<file path="src/rtl/debug_bridge.sv">
// debug_bridge: host-side debug initiator on the shared memory bus.
//
// A host drives byte commands over the UART stream:
//   'R' a3 a2 a1 a0          -> d3 d2 d1 d0   (bus read, MSB first)
//   'W' a3 a2 a1 a0 d3..d0   -> 'K'           (bus write, MSB first)
//   anything else            -> '?'
// Address and data pass through unmodified; the bus ignores address[1:0].
//
// Optional feature (macro DEBUG_BRIDGE_TIMEOUT_EN): a bus request that sees
// no ready_in for TIMEOUT_CYCLES cycles is abandoned and answered with 'E'.
// The default build waits for ready_in indefinitely.
//
// Ports:
//   clk, reset          sole clock; synchronous active-high reset
//   rx_valid_in/data_in received byte strobe (no backpressure)
//   tx_valid_out/ready_in/data_out  response byte stream
//   address_out, read_out, write_out, write_mask_out, write_value_out
//                       bus request, held constant while in BUS
//   read_value_in, ready_in  bus completion and read data
//
// Handshakes: the tx side is strict valid/ready -- a byte transfers on a
// cycle where tx_valid_out && tx_ready_in; tx_data_out is stable while
// tx_valid_out && !tx_ready_in. The bus side holds the request until the
// cycle ready_in=1, which completes it.
//
// The FSM state register state_q is the observable debug point for checkers.
module debug_bridge #(
  parameter int unsigned TIMEOUT_CYCLES = 255
) (
  input  logic        clk,
  input  logic        reset,
  input  logic        rx_valid_in,
  input  logic [7:0]  rx_data_in,
  output logic        tx_valid_out,
  input  logic        tx_ready_in,
  output logic [7:0]  tx_data_out,
  output logic [31:0] address_out,
  output logic        read_out,
  output logic        write_out,
  output logic [3:0]  write_mask_out,
  output logic [31:0] write_value_out,
  input  logic [31:0] read_value_in,
  input  logic        ready_in
);

  localparam logic [7:0] CMD_READ  = 8'h52;
  localparam logic [7:0] CMD_WRITE = 8'h57;
  localparam logic [7:0] RSP_OK    = 8'h4B;
  localparam logic [7:0] RSP_BAD   = 8'h3F;

  if (TIMEOUT_CYCLES < 1) begin : g_bad_timeout
    $error("debug_bridge: TIMEOUT_CYCLES must be at least 1");
  end

  typedef enum logic [2:0] {
    S_IDLE,
    S_ADDR,
    S_DATA,
    S_BUS,
    S_RESP
  } state_t;

  state_t      state_q, state_d;
  logic [1:0]  cnt_q, cnt_d;
  logic        is_write_q, is_write_d;
  logic [31:0] addr_q, addr_d;
  logic [31:0] wdata_q, wdata_d;
  // Response bytes leave from the top byte; the register shifts left per byte.
  logic [31:0] resp_q, resp_d;
  // Set when the response is a single status byte rather than 4 data bytes.
  logic        single_q, single_d;

`ifdef DEBUG_BRIDGE_TIMEOUT_EN
  localparam logic [7:0] RSP_TIMEOUT = 8'h45;
  localparam int unsigned TMO_W = $clog2(TIMEOUT_CYCLES + 1);
  logic [TMO_W-1:0] tmo_q;
  logic             tmo_hit;

  // Counts BUS cycles; zero in the first BUS cycle because it clears elsewhere.
  always_ff @(posedge clk) begin
    if (reset || state_q != S_BUS) tmo_q <= '0;
    else                           tmo_q <= tmo_q + TMO_W'(1);
  end
  assign tmo_hit = (tmo_q == TMO_W'(TIMEOUT_CYCLES - 1));
`endif

  always_ff @(posedge clk) begin
    if (reset) begin
      state_q    <= S_IDLE;
      cnt_q      <= 2'd0;
      is_write_q <= 1'b0;
      addr_q     <= 32'd0;
      wdata_q    <= 32'd0;
      resp_q     <= 32'd0;
      single_q   <= 1'b0;
    end else begin
      state_q    <= state_d;
      cnt_q      <= cnt_d;
      is_write_q <= is_write_d;
      addr_q     <= addr_d;
      wdata_q    <= wdata_d;
      resp_q     <= resp_d;
      single_q   <= single_d;
    end
  end

  always_comb begin
    state_d    = state_q;
    cnt_d      = cnt_q;
    is_write_d = is_write_q;
    addr_d     = addr_q;
    wdata_d    = wdata_q;
    resp_d     = resp_q;
    single_d   = single_q;
    case (state_q)
      S_IDLE: begin
        if (rx_valid_in) begin
          if (rx_data_in == CMD_READ || rx_data_in == CMD_WRITE) begin
            is_write_d = (rx_data_in == CMD_WRITE);
            cnt_d      = 2'd0;
            state_d    = S_ADDR;
          end else begin
            resp_d   = {RSP_BAD, 24'd0};
            single_d = 1'b1;
            state_d  = S_RESP;
          end
        end
      end
      S_ADDR: begin
        if (rx_valid_in) begin
          addr_d = {addr_q[23:0], rx_data_in};
          cnt_d  = cnt_q + 2'd1;
          if (cnt_q == 2'd3) state_d = is_write_q ? S_DATA : S_BUS;
        end
      end
      S_DATA: begin
        if (rx_valid_in) begin
          wdata_d = {wdata_q[23:0], rx_data_in};
          cnt_d   = cnt_q + 2'd1;
          if (cnt_q == 2'd3) state_d = S_BUS;
        end
      end
      S_BUS: begin
        // ready_in takes priority, so a completion on the timeout cycle wins.
        if (ready_in) begin
          resp_d   = is_write_q ? {RSP_OK, 24'd0} : read_value_in;
          single_d = is_write_q;
          cnt_d    = 2'd0;
          state_d  = S_RESP;
        end
`ifdef DEBUG_BRIDGE_TIMEOUT_EN
        else if (tmo_hit) begin
          resp_d   = {RSP_TIMEOUT, 24'd0};
          single_d = 1'b1;
          cnt_d    = 2'd0;
          state_d  = S_RESP;
        end
`endif
      end
      S_RESP: begin
        if (tx_ready_in) begin
          if (single_q || cnt_q == 2'd3) begin
            cnt_d   = 2'd0;
            state_d = S_IDLE;
          end else begin
            resp_d = {resp_q[23:0], 8'd0};
            cnt_d  = cnt_q + 2'd1;
          end
        end
      end
      default: state_d = S_IDLE;
    endcase
  end

  assign read_out        = (state_q == S_BUS) && !is_write_q;
  assign write_out       = (state_q == S_BUS) && is_write_q;
  assign write_mask_out  = write_out ? 4'b1111 : 4'b0000;
  assign address_out     = addr_q;
  assign write_value_out = wdata_q;
  assign tx_valid_out    = (state_q == S_RESP);
  assign tx_data_out     = (state_q == S_RESP) ? resp_q[31:24] : 8'd0;

endmodule

</file>
<file path="config.mk">
export PLATFORM = asap7
export DESIGN_NAME = debug_bridge
export DESIGN_NICKNAME = d
export VERILOG_FILES = /design/src/rtl/debug_bridge.sv
export SDC_FILE = /design/constraint.sdc
export NUM_CORES = 1
export LEC_CHECK = 0
export ABC_CLOCK_PERIOD_IN_PS = 360
export BUFFER_PORTS_ARGS = -buffer_cell BUFx2_ASAP7_75t_R
export CAP_MARGIN = 40
export CORE_UTILIZATION = 56
export CORNER = TC
export DETAILED_ROUTE_END_ITERATION = 10
export PLACE_DENSITY = 0.81
export SETUP_SLACK_MARGIN = 40.0
export SLEW_MARGIN = 0
export SYNTH_ARGS = -nofsm -noshare
export SYNTH_HDL_FRONTEND = slang
export SYNTH_SLANG_ARGS = --single-unit
</file>
<file path="constraint.sdc">
# times in ps, capacitances in fF
create_clock -name clk -period 360 [get_ports clk]
set_input_delay 36 -clock clk [delete_from_list [all_inputs] [get_ports clk]]
set_output_delay 36 -clock clk [all_outputs]
set_load 5 [all_outputs]
</file>
==> results of run 1 <==
-- power groups by stage --
stage	Clock, mW	Sequential, mW	Combinational [mW]
6_report	0.187	0.505	0.541
5_1_grt	0.197	0.508	0.563
4_1_cts	0.187	0.504	0.526
3_5_place_dp	0	0.521	0.518
3_3_place_gp	0	0.521	0.511
2_1_floorplan	0	0.513	0.457
-- worst min-delay path, stage by stage --
cell and delay, ps:
BUFx2 13, BUFx2 18, AOI221x1 15
-- cell families (layout without fill, tap and decap cells) --
| logic type | Yosys count | after routing |
|---|---|---|
| simple gates | 175 | 175 |
| buf+inv | 153 | 261 |
| compound gates | 138 | 138 |
| flops | 103 | 103 |
| xor+xnor | 3 | 3 |
-- layout make-up --
type,count,area share
Clock buffer,11,0.01559
Multi-Input combinational cell,316,0.4135
Timing Repair Buffer,145,0.1328
Inverter,101,0.05226
Clock inverter,4,0.003941
Tap cell,84,0.02879
Sequential cell,103,0.3532
-- timing repair --
| action | in CTS | in global routing |
|---|---|---|
| setup buffers | 2 | 4 |
| gates resized for setup | 8 | 10 |
| pin swaps | 0 | 2 |
| setup endpoints to repair | 15 | 10 |
| hold buffers | 1 | 1 |
| endpoints found under the hold margin | 1 | 1 |
-- flip-flops by register name (all words and copies together) (netlist names) --
register,cells
cnt_q,2
address_out,32
is_write_q,1
single_q,1
resp_q,32
write_value_out,32
state_q,3
-- routing by layer --
layer,track usage,wire length [um],vias up
M7,0,0,-
M6,0,0,0
M5,0.03924,64,0
M4,0.03113,136,71
M3,0.1956,721,302
M2,0.2122,535,2849
M1,-,-,2141
-- synthesized netlist by cell type (2+ instances only) --
cell type	instances
BUFx3	2
AO21x1	10
OA211x2	65
INVx1	100
AOI221x1	2
NOR2x1	21
XNOR2x2	2
AO221x1	2
OA22x2	4
AND4x1	21
DFFHQNx1	103
AOI21x1	2
BUFx6f	5
OA21x2	8
OR2x2	7
NAND2x1	74
AOI22x1	17
OR4x2	3
NOR3x1	2
AND5x1	14
OR3x1	7
AND2x2	16
BUFx2	45
AOI211x1	24
AND3x1	7
-- worst paths after layout --
kind | depth (start not counted) | from | endpoint | slack [ps]
min reg2reg | 1 | resp_q[22]$_SDFFE_PP0P_ | resp_q[22]$_SDFFE_PP0P_ | 58
min | 3 | ready_in | single_q$_SDFFE_PP0P_ | 3
max reg2reg | 7 | state_q[0]$_SDFFE_PP0P_ | single_q$_SDFFE_PP0P_ | 41
max | 7 | state_q[0]$_SDFFE_PP0P_ | single_q$_SDFFE_PP0P_ | 41
-- per-stage QoR --
| step | setup slack (ps) | area (um^2) | std cells |
|---|---|---|---|
| 3_5_place_dp | 46.65 | 82.36 | 741 |
| 6_report | 40.81 | 85.09 | 764 |
| 4_1_cts | 33.30 | 84.43 | 759 |
| 5_1_grt | 34.55 | 85.09 | 764 |
| 2_1_floorplan | 76.26 | 73.72 | 572 |
| 3_3_place_gp | 54.54 | 82.36 | 741 |
==> key figures, run 1 <==
Status
  – Status: complete, no violations

Pwr
  – Flop pwr share: 0.410
  – Peak supply drop: 0.004527 V
  – Switching Fraction: 0.3878
  – P_sw: 477.8 uW
  – Total Power: 1.232 mW
  – Clock share of power: 0.152
  – LEAKAGE: 80.19 nW
  – Total power divided by cell area: 14,480 nW/um^2
  – Internal power: 754.3 uW
  – Combinational power share: 0.439

Placed design
  – RD Place Congestion: 0.5646
  – Port bufs: 123
  – HPWL after DPL: 1033 um

Worst setup path
  – CP Launch Type: flip-flop
  – Crit path max fanout: 7
  – Most frequent CP cell: BUFx3
  – Crit path buf inv count: 2
  – CP Data Required Time: 410 ps
  – CP Cell Sequence: BUFx3, BUFx3, XOR2x2, AO32x1, OR4x2, AO221x1, AOI221x1
  – Crit path max-delay cell type: DFFHQNx1
  – Top Family by Delay on Critical Path: compound AO/OA/AOI/OAI gates
  – Crit end category: flip-flop
  – CP max stage delay: 75 ps
  – Crit path DAT: 369 ps
  – CP Class: reg -> reg

STA
  – Highest Clock Rate: 3133 MHz
  – WHS: 2.785 ps
  – Slew @ Worst Pin: 137.7 ps
  – Final Hold Viols: 0
  – Rel. slew slack: 0.5698
  – Fin. max-slew vios: 0
  – Post-Route Setup TNS: 0 ps
  – Final Skew: 4.794 ps
  – Fin crit period: 319.2 ps
  – Final period util: 0.8866
  – RSZ-0062 raised after global routing: true
  – Final setup vio count: 0

Job
  – Max-cap violations: 0

Hold path
  – Worst Hold Class: in -> reg

Global route
  – First-pass GRT wire length: 2318 um
  – GRT Residual Overflow: 0
  – Vias in the first global route: 5,119
  – Largest net degree at the start of global routing: 68
  – Gr usage total: 0.09759

Routing
  – Vias per std cell: 7.020
  – DRC Markers: 0
  – Pre-antenna DRT Iters: 4
  – WL final: 1457 um
  – WL per Instance: 1.907 um
  – Iter 0 DRT Violations: 119
  – Via count: 5,363
  – Number of routed nets with antenna violations: 0

CTS
  – H-tree depth: 3
  – Clock root cell: BUFx4
  – Clock tree buffer depth: 2
  – Clock-pin slew on the worst setup and hold paths: 29 ps
  – Clock buffers created by TritonCTS: 9
  – Worst-skew pair later-pin latency: 67 ps
  – CTS tree: done
  – TritonCTS Sinks: 103

Logic synthesis
  – Cell area after synthesis: 73.72 um^2
  – Largest family of logic cells by synthesized area: compound AO/OA/AOI/OAI gates
  – Ranking of synthesized cells by area: DFFHQNx1 41%, OA211x2 10%, NAND2x1 8.8%
  – Simple-gate area share of the yosys netlist: 0.2243
  – Synth Flop Type: DFFHQNx1
  – Yosys warns: 1
  – Synth Instances: 572
  – Seq/Total Area, Yosys: 0.4074
  – Complex-gate fraction of the synthesized area: 0.2449
  – Synth cell types: 34
  – XOR/XNOR Fraction of Synth Area: 0.006527
  – Mapped Nets: 617
  – Adder-cell share of the synthesized area: 0
  – Synth area leader: DFFHQNx1
  – Synthesized flop and latch total: 103
  – Asr flop ratio synth: 0
  – Syn_area_per_cell: 0.1289 um^2
  – Post-synth top area share: 0.4074

Final layout
  – Fillers: 672
  – Multi-input combinational cell area: 35.18 um^2
  – Commonest non-fill, non-tap cell in the layout: BUFx2
  – Area added between synthesis and finish: 15.43%
  – Layout Utilization: 0.6585
  – # diodes: 0
  – Reg area: 30.05 um^2
  – Layout Nets: 721
  – Most frequent cells in the layout: 123 x BUFx2, 102 x DFFHQNx1, 99 x INVx1
  – Layout cell share with drive strength beyond 1: 0.4029

Floorplan
  – Ports: 124
  – Die width: 13.47 um
  – Height of the die: 13.47 um
  – Site Rows: 42
  – Die area: 181.5 um^2
  – Starting Density: 0.5705
  – CORE AREA: 129.2 um^2
(Power assumes the default switching activity.)
==> inputs of run 2 (changes only) <==
--- a/config.mk
+++ b/config.mk
@@ -5,6 +5,7 @@
 export SDC_FILE = /design/constraint.sdc
 export NUM_CORES = 1
 export LEC_CHECK = 0
+export ABC_AREA = 1
 export ABC_CLOCK_PERIOD_IN_PS = 360
 export BUFFER_PORTS_ARGS = -buffer_cell BUFx2_ASAP7_75t_R
 export CAP_MARGIN = 40
==> key figures, run 2 <==
Status
  – Status: complete, no violations

Job
  – Max-cap violations: 0 (unchanged)

Global route
  – Largest net degree at the start of global routing: 65 (-4.4%)
  – GRT Residual Overflow: 0 (unchanged)
  – Gr usage total: 0.09420 (-0.003397)
  – Vias in the first global route: 5,468 (+6.8%)
  – First-pass GRT wire length: 2432 um (+4.9%)

STA
  – Final Skew: 6.417 ps (+1.623 ps)
  – Final setup vio count: 0 (unchanged)
  – Final period util: 0.8510 (-0.03559)
  – Rel. slew slack: 0.5446 (-0.02518)
  – Fin crit period: 306.4 ps (-12.81 ps)
  – Fin. max-slew vios: 0 (unchanged)
  – Final Hold Viols: 0 (unchanged)
  – RSZ-0062 raised after global routing: false
  – Post-Route Setup TNS: 0 ps (unchanged)
  – Slew @ Worst Pin: 145.7 ps (+8.058 ps)
  – Highest Clock Rate: 3264 MHz (+4.2%)

Worst setup path
  – Crit path buf inv count: 2 (unchanged)
  – CP Cell Sequence: NAND3x1, BUFx10, NOR2x1, BUFx2
  – Crit path max-delay cell type: DFFHQNx2
  – CP Class: reg -> out
  – CP Launch Type: flip-flop
  – Worst r2r path cells: 9 (+2)
  – Top Family by Delay on Critical Path: flip-flops
  – Crit path launch: state_q[0]$_SDFFE_PP0P_
  – R2R Path Start: state_q[1]$_SDFFE_PP0P_
  – End point of the critical path: tx_data_out[4]
  – CP max stage delay: 81 ps (+6 ps)
  – Crit end category: output pin
  – CP Data Required Time: 324 ps (-86 ps)
  – Critical path depth: 4 (-3)
  – R2r endpoint: resp_q[18]$_SDFFE_PP0P_
  – Crit path DAT: 270 ps (-99 ps)
  – Crit path max fanout: 15 (+8)
  – R2R Setup Slk: 56 ps (+15 ps)

Logic synthesis
  – Synth area leader: DFFHQNx1
  – Synth Flop Type: DFFHQNx1
  – Synth Instances: 642 (+12%)
  – Yosys warns: 1 (unchanged)
  – Post-synth top area share: 0.3679 (-0.03951)
  – Synth cell types: 29 (-15%)
  – Cell area after synthesis: 81.63 um^2 (+11%)
  – Asr flop ratio synth: 0 (unchanged)
  – Mapped Nets: 687 (+11%)
  – Synthesized flop and latch total: 103 (unchanged)
  – Syn_area_per_cell: 0.1272 um^2 (-1.3%)
  – Count leader, synth: INVx1
  – Ranking of synthesized cells by area: DFFHQNx1 37%, NAND2x1 9.2%, OA211x2 9.1%
  – Top cells by count, synth: 129 x INVx1, 103 x DFFHQNx1, 86 x NAND2x1
  – Seq/Total Area, Yosys: 0.3679 (-0.03951)

Floorplan
  – Height of the die: 14.07 um (+4.5%)
  – Site Rows: 44 (+4.8%)
  – Ports: 124 (unchanged)
  – Starting Density: 0.5706 (about the same)
  – CORE AREA: 143.1 um^2 (+11%)
  – Die area: 198.0 um^2 (+9.1%)
  – Die width: 14.07 um (+4.5%)

Routing
  – M3 routed WL: 747 um (+3.6%)
  – Routed M4 length: 162 um (+19%)
  – WL per Instance: 1.760 um (-7.7%)
  – M2 wire length: 525 um (-1.9%)
  – Via count: 5,639 (+5.1%)
  – DRC Markers: 0 (unchanged)
  – Number of routed nets with antenna violations: 0 (unchanged)
  – WL final: 1505 um (+3.3%)
  – Vias per std cell: 6.595 (-6.0%)
  – Pre-antenna DRT Iters: 3 (-1)
  – Iter 0 DRT Violations: 133 (+12%)

Final layout
  – Layout Utilization: 0.6584 (about the same)
  – Fillers: 726 (+8.0%)
  – Commonest non-fill, non-tap cell in the layout: BUFx2
  – Layout cell share with drive strength beyond 1: 0.3455 (-0.05744)
  – Layout Nets: 807 (+12%)
  – Reg area: 30.06 um^2 (about the same)
  – Area added between synthesis and finish: 15.38% (about the same)
  – # diodes: 0 (unchanged)
  – Most frequent cells in the layout: 133 x BUFx2, 129 x INVx1, 101 x DFFHQNx1
  – Multi-input combinational cell area: 40.97 um^2 (+16%)

Placed design
  – Port bufs: 123 (unchanged)
  – HPWL after DPL: 1102 um (+6.7%)
  – RD Place Congestion: 0.5533 (-2.0%)

Pwr
  – Total power divided by cell area: 15,230 nW/um^2 (+5.2%)
  – Peak supply drop: 0.005643 V (+25%)
  – LEAKAGE: 86.05 nW (+7.3%)
  – Total Power: 1.435 mW (+16%)

CTS
  – Clock root cell: BUFx4
  – Clock-pin slew on the worst setup and hold paths: 35 ps (+6 ps)
  – Clock buffers created by TritonCTS: 9 (unchanged)
  – Clock tree buffer depth: 2 (unchanged)
  – H-tree depth: 3 (unchanged)
  – CTS tree: done
  – TritonCTS Sinks: 103 (unchanged)
  – Worst-skew pair later-pin latency: 70 ps (+3 ps)

Hold path
  – Worst Hold Class: in -> reg
-- run 2: cell type report --
type	instances	area share
Multi-Input combinational cell	357	0.4350
Sequential cell	103	0.3192
Timing Repair Buffer	161	0.1372
Inverter	130	0.06084
Tap cell	88	0.02724
Clock buffer	10	0.01099
Clock inverter	6	0.009598
-- run 2: logic make-up after synthesis --
logic type,count (synthesis),share of synthesized area
and+or+nand+nor,186,0.2493
buffers and inverters,182,0.1302
DFF,103,0.3679
AOI/OAI and AO/OA,169,0.2486
xor gates and xnor gates,2,0.003929
-- run 2: metal layers --
metal / up-vias / share of wire / global-route usage
M2: 2954 / 0.35 / 0.1949
M6: 0 / 0 / 0
M5: 0 / 0.046 / 0.03548
M1: 2294 / - / -
M7: - / 0 / 0
M4: 79 / 0.11 / 0.03662
M3: 312 / 0.50 / 0.1924
-- run 2: worst min-delay path by stage --
stage                          startpoint                 endpoint  slack, ps  cells past startpoint
floorplan           single_q$_SDFFE_PP0P_    single_q$_SDFFE_PP0P_         54                      1
global placement    single_q$_SDFFE_PP0P_    single_q$_SDFFE_PP0P_         56                      1
detailed placement  single_q$_SDFFE_PP0P_    single_q$_SDFFE_PP0P_         57                      1
CTS                     read_value_in[11]  resp_q[11]$_SDFFE_PP0P_          4                      5
global route            read_value_in[10]  resp_q[10]$_SDFFE_PP0P_          2                      5
finish                  read_value_in[10]  resp_q[10]$_SDFFE_PP0P_          4                      5
-- run 2: worst reg2reg max path: stages, from the launching register on --
cell and delay (ps):
DFFHQNx2 72, BUFx6f 26, NAND2x2 18, NOR2x1 30, NAND2x1 27, AND2x4 27
NAND2x2 10, BUFx6f 34, OAI21x1 42, AOI21x1 14
-- run 2: per-stage QoR --
stage               setup slack [ps]  hold WS (ps)  area [um^2]  instances
floorplan                      94.51         53.90        81.63        642
global placement               56.13         56.32        90.57        820
detailed placement             50.90         56.78        90.57        820
CTS                            42.31         3.640        93.53        848
global route                   40.78         2.381        94.19        855
finish                         53.62         4.277        94.19        855
-- run 2: what timing repair did --
item | in CTS | in global routing
endpoints found under the setup margin | 14 | 19
hold buffers | 10 | 0
hold endpoints to repair | 19 | 0
setup buffers | 2 | 6
gates cloned | 0 | 1
pin swaps | 1 | 1
resized for setup | 3 | 1
-- run 2: power breakdown --
group / switching (mW) / total, mW / internal [mW]
registers: 0.0432 / 0.485 / 0.442
logic: 0.490 / 0.755 / 0.265
clock network: 0.131 / 0.194 / 0.0637
